===== config.mk =====
export PLATFORM = asap7
export DESIGN_NAME = rv_ctrl_fsm_flat
export DESIGN_NICKNAME = d
export VERILOG_FILES = /design/src/rtl/rv_ctrl_if.sv /design/src/rtl/rv_ctrl_fsm.sv /design/src/flat_wrapper.sv
export SDC_FILE = /design/constraint.sdc
export NUM_CORES = 1
export LEC_CHECK = 0
export BUFFER_PORTS_ARGS = -buffer_cell BUFx4_ASAP7_75t_R
export CORE_MARGIN = 1
export CORE_UTILIZATION = 50
export CORNER = WC
export CTS_CLUSTER_DIAMETER = 25
export DETAILED_ROUTE_END_ITERATION = 8
export MAX_ROUTING_LAYER = M5
export PLACE_DENSITY = 0.87
export SLEW_MARGIN = 15
export SYNTH_ARGS = -nofsm -noshare
export SYNTH_HDL_FRONTEND = slang
export SYNTH_SLANG_ARGS = --single-unit
export TNS_END_PERCENT = 5

===== constraint.sdc =====
# times in ps, capacitances in fF
create_clock -name clk -period 480 [get_ports clk]
set_input_delay 144 -clock clk [delete_from_list [all_inputs] [get_ports clk]]
set_output_delay 144 -clock clk [all_outputs]
set_load 5 [all_outputs]

===== src/rtl/rv_ctrl_if.sv =====
// rv_ctrl_if: fetch and load/store handshake bundle between rv_ctrl_fsm and the memory ports.
interface rv_ctrl_if;
   logic [31:0] inst;
   logic        ifu_req;
   logic        ifu_ready;
   logic        inst_we;
   logic        lsu_req;
   logic        lsu_wen;
   logic        lsu_ready;
   modport master (input inst, ifu_ready, lsu_ready, output ifu_req, inst_we, lsu_req, lsu_wen);
   modport slave  (output inst, ifu_ready, lsu_ready, input ifu_req, inst_we, lsu_req, lsu_wen);
endinterface


===== src/rtl/rv_ctrl_fsm.sv =====
// rv_ctrl_fsm: multi-cycle fetch/decode/exec/mem/wb sequencer for the RV32 NPC with sticky halt and instret.
// Optional handshake timeout enabled by defining RV_CTRL_TIMEOUT_EN.
module rv_ctrl_fsm #(
   parameter int WIDTH   = 32,
   parameter int TIMEOUT = 1024
) (
   input  logic             clk,
   input  logic             rst,
   rv_ctrl_if.master        bus,
   output logic             rf_we,
   output logic             pc_we,
   output logic             halt,
   output logic             illegal,
   output logic             timeout,
   output logic [2:0]       state,
   output logic [WIDTH-1:0] instret
);
   typedef enum logic [2:0] {FETCH = 3'd0, DECODE = 3'd1, EXEC = 3'd2, MEM = 3'd3, WB = 3'd4, HALT = 3'd5} state_t;
   state_t           r_state;
   logic [6:0]       r_op;
   logic [4:0]       r_rd;
   logic [11:0]      r_f12;
   logic             r_ifu_req, r_lsu_req, r_lsu_wen, r_halt, r_illegal;
   logic [WIDTH-1:0] r_instret;
   logic             w_fetch_hs, w_mem_hs, w_load, w_store, w_branch, w_legal, w_ebreak, w_expire;
   assign w_fetch_hs = (r_state == FETCH) & r_ifu_req & bus.ifu_ready;
   assign w_mem_hs   = (r_state == MEM) & r_lsu_req & bus.lsu_ready;
   assign w_load     = r_op == 7'b0000011;
   assign w_store    = r_op == 7'b0100011;
   assign w_branch   = r_op == 7'b1100011;
   assign w_ebreak   = (r_op == 7'b1110011) & (r_f12 == 12'h001);
   assign w_legal    = r_op inside {7'b0110111, 7'b0010111, 7'b1101111, 7'b1100111, 7'b1100011,
                                    7'b0000011, 7'b0100011, 7'b0010011, 7'b0110011};
`ifdef RV_CTRL_TIMEOUT_EN
   localparam int CW = $clog2(TIMEOUT + 1);
   logic [CW-1:0] r_cnt;
   logic          r_timeout, w_wait;
   // Counter sits at zero outside a pending handshake, so it is clear on every entry to FETCH/MEM.
   assign w_wait   = ((r_state == FETCH) & ~w_fetch_hs) | ((r_state == MEM) & ~w_mem_hs);
   assign w_expire = w_wait & (r_cnt == CW'(TIMEOUT - 1));
   always_ff @(posedge clk) begin
      if (rst) begin
         r_cnt     <= '0;
         r_timeout <= 1'b0;
      end else begin
         r_cnt     <= w_wait ? r_cnt + 1'b1 : '0;
         r_timeout <= r_timeout | w_expire;
      end
   end
   assign timeout = r_timeout;
`else
   assign w_expire = 1'b0;
   assign timeout  = 1'b0;
`endif
   always_ff @(posedge clk) begin
      if (rst) begin
         r_state   <= FETCH;
         r_ifu_req <= 1'b0;
         r_lsu_req <= 1'b0;
         r_lsu_wen <= 1'b0;
         r_halt    <= 1'b0;
         r_illegal <= 1'b0;
         r_instret <= '0;
         r_op      <= '0;
         r_rd      <= '0;
         r_f12     <= '0;
      end else begin
         if (pc_we) r_instret <= r_instret + 1'b1;
         case (r_state)
            FETCH: begin
               if (w_fetch_hs) begin
                  r_state   <= DECODE;
                  r_ifu_req <= 1'b0;
                  r_op      <= bus.inst[6:0];
                  r_rd      <= bus.inst[11:7];
                  r_f12     <= bus.inst[31:20];
               end else if (w_expire) begin
                  r_state   <= HALT;
                  r_ifu_req <= 1'b0;
                  r_halt    <= 1'b1;
               end else r_ifu_req <= 1'b1;
            end
            DECODE: begin
               if (w_ebreak | ~w_legal) begin
                  r_state   <= HALT;
                  r_halt    <= 1'b1;
                  r_illegal <= ~w_ebreak;
               end else r_state <= EXEC;
            end
            EXEC: begin
               if (w_load | w_store) begin
                  r_state   <= MEM;
                  r_lsu_req <= 1'b1;
                  r_lsu_wen <= w_store;
               end else if (w_branch) begin
                  r_state   <= FETCH;
                  r_ifu_req <= 1'b1;
               end else r_state <= WB;
            end
            MEM: begin
               if (w_mem_hs) begin
                  r_state   <= r_lsu_wen ? FETCH : WB;
                  r_ifu_req <= r_lsu_wen;
                  r_lsu_req <= 1'b0;
                  r_lsu_wen <= 1'b0;
               end else if (w_expire) begin
                  r_state   <= HALT;
                  r_halt    <= 1'b1;
                  r_lsu_req <= 1'b0;
                  r_lsu_wen <= 1'b0;
               end
            end
            WB: begin
               r_state   <= FETCH;
               r_ifu_req <= 1'b1;
            end
            HALT: ;
            default: begin
               r_state   <= HALT;
               r_halt    <= 1'b1;
               r_illegal <= 1'b1;
            end
         endcase
      end
   end
   // Strobes follow the handshakes combinationally so they land in the handshake cycle itself.
   assign bus.ifu_req = r_ifu_req;
   assign bus.inst_we = w_fetch_hs & ~rst;
   assign bus.lsu_req = r_lsu_req;
   assign bus.lsu_wen = r_lsu_wen;
   assign pc_we       = ~rst & ((r_state == WB) | ((r_state == EXEC) & w_branch) | (w_mem_hs & r_lsu_wen));
   assign rf_we       = ~rst & (r_state == WB) & (r_rd != 5'd0);
   assign halt        = r_halt;
   assign illegal     = r_illegal;
   assign state       = r_state;
   assign instret     = r_instret;
endmodule


===== src/flat_wrapper.sv =====
// flat-port wrapper written by rule: the top's interface ports become plain ports
module rv_ctrl_fsm_flat 
#(
   parameter int WIDTH   = 32,
   parameter int TIMEOUT = 1024
)
  (clk, rst, rf_we, pc_we, halt, illegal, timeout, state, instret, bus_inst, bus_ifu_ready, bus_lsu_ready, bus_ifu_req, bus_inst_we, bus_lsu_req, bus_lsu_wen);
  rv_ctrl_if bus_i ();
  input  logic clk;
  input  logic rst;
  output logic rf_we;
  output logic pc_we;
  output logic halt;
  output logic illegal;
  output logic timeout;
  output logic [2:0] state;
  output logic [WIDTH-1:0] instret;
  input wire logic [$bits(bus_i.inst)-1:0] bus_inst;
  input wire logic [$bits(bus_i.ifu_ready)-1:0] bus_ifu_ready;
  input wire logic [$bits(bus_i.lsu_ready)-1:0] bus_lsu_ready;
  output wire logic [$bits(bus_i.ifu_req)-1:0] bus_ifu_req;
  output wire logic [$bits(bus_i.inst_we)-1:0] bus_inst_we;
  output wire logic [$bits(bus_i.lsu_req)-1:0] bus_lsu_req;
  output wire logic [$bits(bus_i.lsu_wen)-1:0] bus_lsu_wen;
  assign bus_i.inst = bus_inst;
  assign bus_i.ifu_ready = bus_ifu_ready;
  assign bus_i.lsu_ready = bus_lsu_ready;
  assign bus_ifu_req = bus_i.ifu_req;
  assign bus_inst_we = bus_i.inst_we;
  assign bus_lsu_req = bus_i.lsu_req;
  assign bus_lsu_wen = bus_i.lsu_wen;
  rv_ctrl_fsm #(.WIDTH(WIDTH), .TIMEOUT(TIMEOUT)) u_core (.clk(clk), .rst(rst), .bus(bus_i), .rf_we(rf_we), .pc_we(pc_we), .halt(halt), .illegal(illegal), .timeout(timeout), .state(state), .instret(instret));
endmodule

==> metrics.md, run 1 <==
| Metric | Value |
|---|---|
| First-pass GRT wire length | `1580 µm` |
| Multi-input gate area in the final layout | `24.5 µm²` |
| Final wirelength | `942 µm` |
| Global Route Usage Sum | `11.1%` |
| Net Switching | `0.113 mW` |
| Slew @ Worst Pin | `123 ps` |
| Critical Path End Type | `output pin` |
| First-pass iteration count of the detailed router | `4` |
| Syn avg cell area | `0.120 µm²` |
| Failing checks | `negative setup slack` |
| Antenna Nets Post-Route | `0` |
| R2r endpoint | `u_core.bus.ifu_req` |
| Flop2flop setup slack | `1 ps` |
| Final Cycle Share | `115%` |
| Num CTS Buffers | `9` |
| CTS tree | `done` |
| Internal power component | `0.254 mW` |
| Syn Std Cell Area | `48.7 µm²` |
| Clk_skew | `8.60 ps` |
| GPL Wtd Cong | `0.550` |
| Worst hold endpoint | `u_core.instret[19]` |
| Fin nets | `535` |
| Synthesized instance count | `406` |
| Synthesis warning total | `1` |
| IO Pins | `80` |
| Cells after DPL | `550` |
| Synth area leaders | `DFFHQNx1 38%, OA211x2 9.1%, BUFx2 6.6%` |
| Worst Reg-to-Reg Cells | `7` |
| Final worst setup slack | `-73.4 ps` |
| Hold_buf cts | `0` |
| Top-count cell post-synth | `DFFHQNx1` |
| Area share of xor/xnor cells in the synthesized design | `1.65%` |
| Commonest cells post-synth | `64 x DFFHQNx1, 53 x INVx1, 44 x BUFx2` |
| FF+latch area | `18.7 µm²` |
| Worst Setup Path Type | `flip-flop to output pin` |
| Final setup vio count | `3` |
| Total number of placement rows | `36` |
| Area Growth Syn to Fin | `25.7%` |
| RR Startpoint | `u_core.state[1]` |
| Final hold viol count | `0` |
| Die X | `11.9 µm` |
| Initial DRC Count | `105` |
| ANT cells | `0` |
| Main synth FF type | `DFFHQNx1` |
| Seq pwr share | `43.7%` |
| Finished Layout Cells | `575` |
| Full die area | `141 µm²` |
| Final Critical Period | `553 ps` |
| Sequential area share after synthesis | `38.3%` |
| Async S/R FF share, synth | `0%` |
| Cell area power density | `6000 nW/µm²` |
| Max capacitance violation total | `0` |
| Clock Latency Late Sink | `95 ps` |
| Slew headroom | `61.5%` |
| #FFs+latches synth | `64` |
| Comb power frac | `33.7%` |
| Total Power | `0.367 mW` |
| Fill cell total of the finished layout | `475` |
| Status | `finished, violations left` |
| RSZ-0062 raised after global routing | `yes` |
| Leak | `921 nW` |
| Core area | `95.5 µm²` |
| Remaining DRCs | `0` |
| Pre-CTS WS | `-32.8 ps` |
| Maximum buffer depth of the clock tree | `2` |
| Slew Limit Fails | `0` |
| Data required, critical path | `336 ps` |
| # port buffers | `70` |
| Net Count, Synth | `442` |
| Largest family of logic cells by synthesized area | `simple AND/OR/NAND/NOR gates` |
| Clock root cell | `BUFx2` |
| Initial Utilization | `51.0%` |
| Worst Hold Class | `flip-flop to flip-flop` |
| Crit Path Max Fanout | `6` |
| Max Fclk | `1810 MHz` |
| Post-Route Utilization | `64.1%` |
| Htree depth | `3` |
| Hold Path Cell Cnt | `1` |
| Yosys top cell by area | `DFFHQNx1` |
| Proportion of layout cells with a drive suffix above 1 | `45.7%` |
| Post-synthesis simple-gate area fraction | `27.3%` |
| Via count | `3766` |
| Post-synthesis adder-cell area fraction | `0%` |
| Hpwl dp | `716 µm` |
| CP arrival | `409 ps` |
| Post-synthesis compound-gate area fraction | `20.7%` |
| Min-delay src | `u_core.instret[19]` |
| Chip height | `11.9 µm` |
| Clock tree sinks | `64` |
| Clock slew at reported path FFs | `47 ps` |
| Largest net degree at the start of global routing | `50` |
| Share of the synthesized area in the top cell type | `38.3%` |
| Clock power frac | `22.6%` |
| Vias/cell | `6.55` |
| Worst IR drop on VDD | `0.00198 V` |
| Drt wl/cell | `1.64 µm` |
| Sw Share | `30.6%` |
| Vias in the first global route | `3744` |
| Yosys cell types | `29` |
| Worst setup SP type | `flip-flop` |
| Global route overflow | `0` |
[through the flow]
| stage | setup TNS [ps] | hold slack, ps | instance area [µm²] |
|---|---|---|---|
| after floorplan | 0 | 84.5 | 48.8 |
| after global routing | -264 | 92.6 | 61.3 |
| after global placement | -262 | 88.3 | 58.5 |
| after detailed placement | -264 | 92.3 | 58.5 |
| final | -216 | 92.6 | 61.3 |
| after CTS | -207 | 91.9 | 61.1 |
[repair_timing]
item / 4_1_cts / 5_1_grt
setup endpoints to repair: 3 / 6
gates cloned: 0 / 0
resized for setup: 12 / 3
pin swaps: 6 / 2
setup buffers: 9 / 1
endpoints found under the hold margin: 0 / 0
[state kept, by name, indices dropped and copies added (netlist names), 3 cells and up]
| name | cells |
|---|---|
| u_core.r_op | 7 |
| u_core.r_rd | 5 |
| u_core.r_f12 | 12 |
| u_core.instret | 32 |
| u_core.state | 3 |
[cell type report]
class                   count  share of cell area, %
inverters                  54                   3.98
well taps                  72                   3.43
clock buffers              14                   2.38
multi-input cells         241                   40.0
flip-flops and latches     64                   30.5
tie cells                   1                 0.0714
repair buffers            128                   19.6
clock inverters             1                  0.119
[how the worst max path moves through the flow]
stage,start,end,slack [ps],depth (start not counted)
after detailed placement,bus_lsu_ready,pc_we,-33,7
after CTS,u_core.state[1],bus_inst_we,-72,5
after global routing,u_core.state[1],rf_we,-88,6
after floorplan,u_core.instret[5],u_core.instret[24],2,7
final,u_core.state[1],bus_inst_we,-73,5
after global placement,bus_lsu_ready,pc_we,-34,7
[power groups by stage]
| stage | clock (mW) | combinational [mW] | sequential (mW) |
|---|---|---|---|
| global route | 0.0872 | 0.129 | 0.162 |
| floorplan | 0 | 0.0970 | 0.166 |
| CTS | 0.0834 | 0.122 | 0.160 |
| detailed placement | 0 | 0.115 | 0.166 |
| finish | 0.0831 | 0.124 | 0.160 |
| global placement | 0 | 0.114 | 0.166 |
[placed cells by master, fill, tap and decap left out, types with 5 or more instances in the layout]
cell and instances:
AND2x2 11, AND3x1 23, AND5x1 5, AO21x1 19, BUFx2 54, BUFx3 9
BUFx4 66, BUFx6f 7, DFFHQNx1 64, INVx1 49, INVx2 5, NAND2x1 27
NOR2x1 14, OA211x2 38, OA21x2 5, OAI21x1 19, OR2x2 11, OR3x1 30
OR4x1 10, XNOR2x2 5
[worst max-delay path: stages (launching register included)]
cell      delay [ps]
DFFHQNx1         118
BUFx3             48
NAND2x2           15
OR4x1             70
NOR2x1            29
BUFx6f            35
[logic make-up after synthesis]
kind of cell,after synthesis
AO/OA/AOI/OAI,91
XOR/XNOR,5
buffers and inverters,100
flip-flops,64
other,1
AND/OR/NAND/NOR,145
[per-layer routing]
| layer | up-vias | routed length (µm) | global-route usage, % |
|---|---|---|---|
| M7 | - | 0 | - |
| M6 | 0 | 0 | - |
| M2 | 1979 | 355 | 18.4 |
| M4 | 40 | 88 | 3.26 |
| M3 | 197 | 460 | 17.2 |
| M5 | 0 | 37 | 2.83 |
| M1 | 1550 | - | - |
Note: power is estimated with default switching activity, not from simulation.
==> run 2: changes to the inputs <==
--- a/config.mk
+++ b/config.mk
@@ -12,7 +12,7 @@
 export CTS_CLUSTER_DIAMETER = 25
 export DETAILED_ROUTE_END_ITERATION = 8
 export MAX_ROUTING_LAYER = M5
-export PLACE_DENSITY = 0.87
+export PLACE_DENSITY = 0.86
 export SLEW_MARGIN = 15
 export SYNTH_ARGS = -nofsm -noshare
 export SYNTH_HDL_FRONTEND = slang
==> run 2 against run 1 <==
Net effect:
- the run still ends with negative setup slack unresolved
- final cell count grew 1.0%
- clock skew up 2.4 ps
- flip-flop and latch count is the same
- sequential power about the same
- via count is 1.5% higher
- clock power up 42%
- critical path depth unchanged
- final area rose by 1.8%
- worst setup slack worse by 0.16 ps
- die area did not move
- routed wire length increased by 4.6%
- power up 9.7%
- largest power group unchanged
- highest routed layer unchanged
==> metrics.md, run 2 (synthesis gave the netlist of run 1 again) <==
| Metric | Value |
|---|---|
| Data required, critical path | `336 ps` |
| Family with the most delay on the worst path | `simple AND/OR/NAND/NOR gates` |
| Hold_buf cts | `0` |
| Min Hold Slack | `89.0 ps` |
| Slew headroom | `55.7%` |
| Final Cycle Share | `115%` |
| First-pass iteration count of the detailed router | `3` |
| CTS tree | `done` |
| Clock slew at reported path FFs | `58 ps` |
| Failing checks | `negative setup slack` |
| FF+latch area | `18.7 µm²` |
| Fill cell total of the finished layout | `488` |
| Drt wl/cell | `1.70 µm` |
| Finished Layout Cells | `581` |
| Initial DRC Count | `56` |
| Critical Path Max Stage Delay | `110 ps` |
| Die X | `11.9 µm` |
| Htree depth | `3` |
| Full die area | `141 µm²` |
| Worst setup SP type | `flip-flop` |
| CP Cell Sequence | `BUFx3, NAND2x2, OR4x1, NOR2x1, BUFx6f` |
| Proportion of layout cells with a drive suffix above 1 | `46.0%` |
| Total number of placement rows | `36` |
| Vias/cell | `6.58` |
| Slowest cell on crit path | `DFFHQNx1` |
| Via count | `3824` |
| Initial Utilization | `51.0%` |
| Slew @ Worst Pin | `142 ps` |
| Hpwl dp | `746 µm` |
| Final wirelength | `985 µm` |
| Clock root cell | `BUFx2` |
| Worst IR drop on VDD | `0.00258 V` |
| Clk_skew | `11.0 ps` |
| Largest net degree at the start of global routing | `50` |
| Clock Latency Late Sink | `97 ps` |
| Maximum buffer depth of the clock tree | `2` |
| Slew Limit Fails | `0` |
| Core area | `95.5 µm²` |
| Area Growth Syn to Fin | `28.0%` |
| WP buf/inv | `2` |
| Commonest cells after routing, fill and taps aside | `66 x BUFx4, 64 x DFFHQNx1, 56 x BUFx2` |
| Max Fclk | `1810 MHz` |
| Global route overflow | `0` |
| # port buffers | `70` |
| Antenna Nets Post-Route | `0` |
| Max capacitance violation total | `0` |
| Final setup vio count | `3` |
| Status | `finished, violations left` |
| GPL Wtd Cong | `0.567` |
| ANT cells | `0` |
| Critical Path End Type | `output pin` |
| Crit Path Max Fanout | `5` |
| Max FFs per register | `32` |
| Worst Setup Path Type | `flip-flop to output pin` |
| Vias in the first global route | `3731` |
| Num CTS Buffers | `9` |
| Cells after DPL | `553` |
| Clock tree sinks | `64` |
| Fin nets | `540` |
| IO Pins | `80` |
| CP arrival | `410 ps` |
| First-pass GRT wire length | `1620 µm` |
| Final worst setup slack | `-73.6 ps` |
| Cell area power density | `6460 nW/µm²` |
| Chip height | `11.9 µm` |
| Commonest non-fill, non-tap cell in the layout | `BUFx4` |
| Worst Hold Class | `flip-flop to flip-flop` |
| Leak | `948 nW` |
| Remaining DRCs | `0` |
| Final hold viol count | `0` |
| Global Route Usage Sum | `11.5%` |
| Final Critical Period | `554 ps` |
| Multi-input gate area in the final layout | `24.4 µm²` |
| RSZ-0062 raised after global routing | `yes` |
| Total Power | `0.403 mW` |
==> run 2: cell count changes in the layout (fill, tap and decap cells not counted), moves of 2 or more <==
cell / delta
BUFx10: -3
BUFx24: +3
BUFx3: +3
BUFx2: +2
INVx5: +2
==> run 2: what timing repair did <==
item	in CTS	in global routing
resized for setup	12	2
endpoints found under the setup margin	4	5
pin swaps	3	5
setup buffers	8	4
==> run 2: worst reg2reg max path, stage by stage, from the launching register on <==
cell and delay [ps]:
DFFHQNx1 92, OR4x2 76, OR4x1 65, OR4x1 61
AO21x2 60, BUFx3 40, NOR2x1 16, AO21x2 32
==> run 2: metal layers <==
metal | GRT usage, % | routed length, µm
M7 | - | 0
M6 | - | 0
M5 | 2.23 | 34
M4 | 3.20 | 79
M3 | 18.6 | 496
M2 | 18.9 | 374
==> run 2: stage by stage <==
stage	TNS (ps)	utilization, %	area (µm²)	worst slack, ps
detailed placement	-191	61.5	58.7	-31.6
global route	-262	65.3	62.4	-90.4
finish	-208	65.3	62.4	-73.6
floorplan	0	-	48.8	2.26
CTS	-216	65.0	62.1	-78.2
global placement	-152	61.5	58.7	-32.1
==> run 2: worst paths after layout <==
kind	endpoint	cells past startpoint	startpoint	slack, ps
worst min register to register	u_core.instret[19]	1	u_core.instret[19]	89
worst max register to register	u_core.instret[31]	7	u_core.instret[6]	15
worst min-delay path	u_core.instret[19]	1	u_core.instret[19]	89
worst max-delay path	bus_inst_we	5	u_core.state[0]	-74
==> run 2: cell type report <==
| type | instances | share of cell area (%) |
|---|---|---|
| inverter | 54 | 3.90 |
| tie | 1 | 0.0701 |
| clock inverter | 3 | 0.444 |
| sequential | 64 | 29.9 |
| tap | 72 | 3.37 |
| clock buffer | 13 | 3.27 |
| timing repair buffer | 133 | 19.9 |
| multi-input combinational | 241 | 39.2 |
==> run 2: report_power, final <==
group | leakage, nW | total [mW] | switching [mW] | internal [mW]
logic | 739 | 0.125 | 0.0601 | 0.0638
clock network | 43.7 | 0.118 | 0.0496 | 0.0682
registers | 166 | 0.160 | 0.0102 | 0.150
==> run 3: changes to the inputs <==
==> constraint.sdc (replaced) <==
# times in ps, capacitances in fF
create_clock -name clk -period 480 [get_ports clk]
set_input_delay 144 -clock clk [delete_from_list [all_inputs] [get_ports clk]]
set_output_delay 144 -clock clk [all_outputs]
set_load 10 [all_outputs]
==> run 3 against run 2 <==
Net effect:
- the run still ends with negative setup slack unresolved
- clock-buffer cell count rose by 1
- critical path depth rose by 2
- maximum frequency decreased by 0.35%
- via count shrank 1.6%
- flip-flop and latch count unchanged
- final cell count down 1.2%
- final area down 0.47%
- global-route usage down 0.21 points
- clock power is 6% higher
- sequential share of layout area grew 0.14 points
- routed wire length decreased by 3.4%
- die area unchanged
- largest power group unchanged
==> metrics.md, run 3 (synthesis gave the netlist of run 1 again) <==
| Metric | Value |
|---|---|
| ANT cells | `0` |
| Htree depth | `3` |
| Worst Hold Class | `flip-flop to flip-flop` |
| Clock Latency Late Sink | `99 ps` |
| Failing checks | `negative setup slack` |
| Worst Setup Path Type | `flip-flop to output pin` |
| Pre-CTS WS | `-41.4 ps` |
| Critical Path End Type | `output pin` |
| Finished Layout Cells | `574` |
| Final wirelength | `952 µm` |
| Vias/cell | `6.55` |
| Antenna Nets Post-Route | `0` |
| RR Startpoint | `u_core.instret[7]` |
| Min-delay src | `u_core.instret[19]` |
| Status | `finished, violations left` |
| Worst Reg-to-Reg Cells | `6` |
| R2r endpoint | `u_core.instret[31]` |
| Initial DRC Count | `91` |
| Worst hold endpoint | `u_core.instret[19]` |
| WL M4 | `92 µm` |
| Flop2flop setup slack | `10 ps` |
| CP arrival | `412 ps` |
| Post-place instance area | `58.7 µm²` |
| Design area | `62.1 µm²` |
| Final Critical Period | `556 ps` |
| Num CTS Buffers | `9` |
| Final hold viol count | `0` |
| Setup TNS | `-183 ps` |
| Slew Limit Fails | `0` |
| Commonest non-fill, non-tap cell in the layout | `BUFx4` |
| Hold_buf cts | `0` |
| DR WL M3 | `479 µm` |
| Clock slew at reported path FFs | `58 ps` |
| Crit Path Max Fanout | `4` |
| Final setup vio count | `4` |
| Commonest cells after routing, fill and taps aside | `65 x BUFx4, 64 x DFFHQNx1, 56 x BUFx2` |
| Clock root cell | `BUFx2` |
| Maximum buffer depth of the clock tree | `2` |
| Min Hold Slack | `89.5 ps` |
| Fin nets | `533` |
| Leak | `943 nW` |
| Drt wl/cell | `1.66 µm` |
| DR top layer | `M5` |
| Remaining DRCs | `0` |
| Fill cell total of the finished layout | `509` |
| Core area | `95.5 µm²` |
| Clk_skew | `10.5 ps` |
| Vias in the first global route | `3663` |
| GPL Wtd Cong | `0.579` |
| Worst IR drop on VDD | `0.00267 V` |
| Via count | `3761` |
| Proportion of layout cells with a drive suffix above 1 | `45.6%` |
| M2 Wirelength | `345 µm` |
| Data required, critical path | `336 ps` |
| First-pass iteration count of the detailed router | `4` |
| Slew headroom | `63.8%` |
| Full die area | `141 µm²` |
| Global route overflow | `0` |
| Cells after DPL | `553` |
| IO Pins | `80` |
| CTS tree | `done` |
| Initial Utilization | `51.0%` |
| Total number of placement rows | `36` |
| Largest net degree at the start of global routing | `37` |
| Die X | `11.9 µm` |
| Final worst setup slack | `-75.5 ps` |
| Chip height | `11.9 µm` |
| Global Route Usage Sum | `11.3%` |
| First-pass GRT wire length | `1580 µm` |
| Max FFs per register | `32` |
| Clock tree sinks | `64` |
| # port buffers | `70` |
| Max capacitance violation total | `0` |
| Hpwl dp | `723 µm` |
| Slew @ Worst Pin | `116 ps` |
| Final Cycle Share | `116%` |
| RSZ-0062 raised after global routing | `yes` |
| Worst setup SP type | `flip-flop` |
| Cell area power density | `6720 nW/µm²` |
| Hold Path Cell Cnt | `1` |
| Max Fclk | `1800 MHz` |
| Area Growth Syn to Fin | `27.4%` |
-- run 3: what timing repair did --
action,in CTS,in global routing
gates resized for setup,15,2
endpoints found under the setup margin,5,10
setup buffers,5,0
pin swaps,5,0
-- run 3: metal layers --
| layer | global-route usage, % | vias up |
|---|---|---|
| M1 | - | 1547 |
| M2 | 18.6 | 1951 |
| M3 | 17.6 | 225 |
| M4 | 3.17 | 38 |
| M5 | 2.98 | 0 |
| M6 | - | 0 |
| M7 | - | - |
-- run 3: worst max-delay path by stage --
stage,startpoint,endpoint,slack [ps]
finish,u_core.state[1],pc_we,-76
global route,u_core.state[2],pc_we,-94
CTS,u_core.state[1],pc_we,-77
detailed placement,bus_lsu_ready,pc_we,-41
global placement,bus_lsu_ready,pc_we,-44
floorplan,u_core.state[1],pc_we,-15
-- run 3: layout make-up --
class                           count  area, µm²  share of cell area (%)
Tie cell                            1     0.0437                  0.0705
Inverter                           54       2.45                    3.95
Clock inverter                      2      0.204                   0.329
Timing Repair Buffer              126       11.8                    19.0
Multi-Input combinational cell    241       24.6                    39.5
Sequential cell                    64       18.7                    30.1
Clock buffer                       14       2.29                    3.69
Tap cell                           72       2.10                    3.38
-- run 3: critical path, stage by stage (launching register included) --
cell and delay (ps):
DFFHQNx1 105, BUFx3 45, INVx3 13, AND3x4 43, NAND2x2 14, AO21x1 41, INVx2 16, BUFx6f 34
-- run 3: report_power, final --
part           internal (mW)  switching, mW  leakage [nW]
clock network         0.0756         0.0492          47.9
registers              0.150         0.0101           166
logic                 0.0619         0.0696           730
total                  0.288          0.129           943
-- run 3: metrics by stage --
step,power (mW),util (%)
6_report,0.417,65.0
5_1_grt,0.429,65.0
4_1_cts,0.418,65.0
3_5_place_dp,0.293,61.4
3_3_place_gp,0.292,61.4
2_1_floorplan,0.274,-
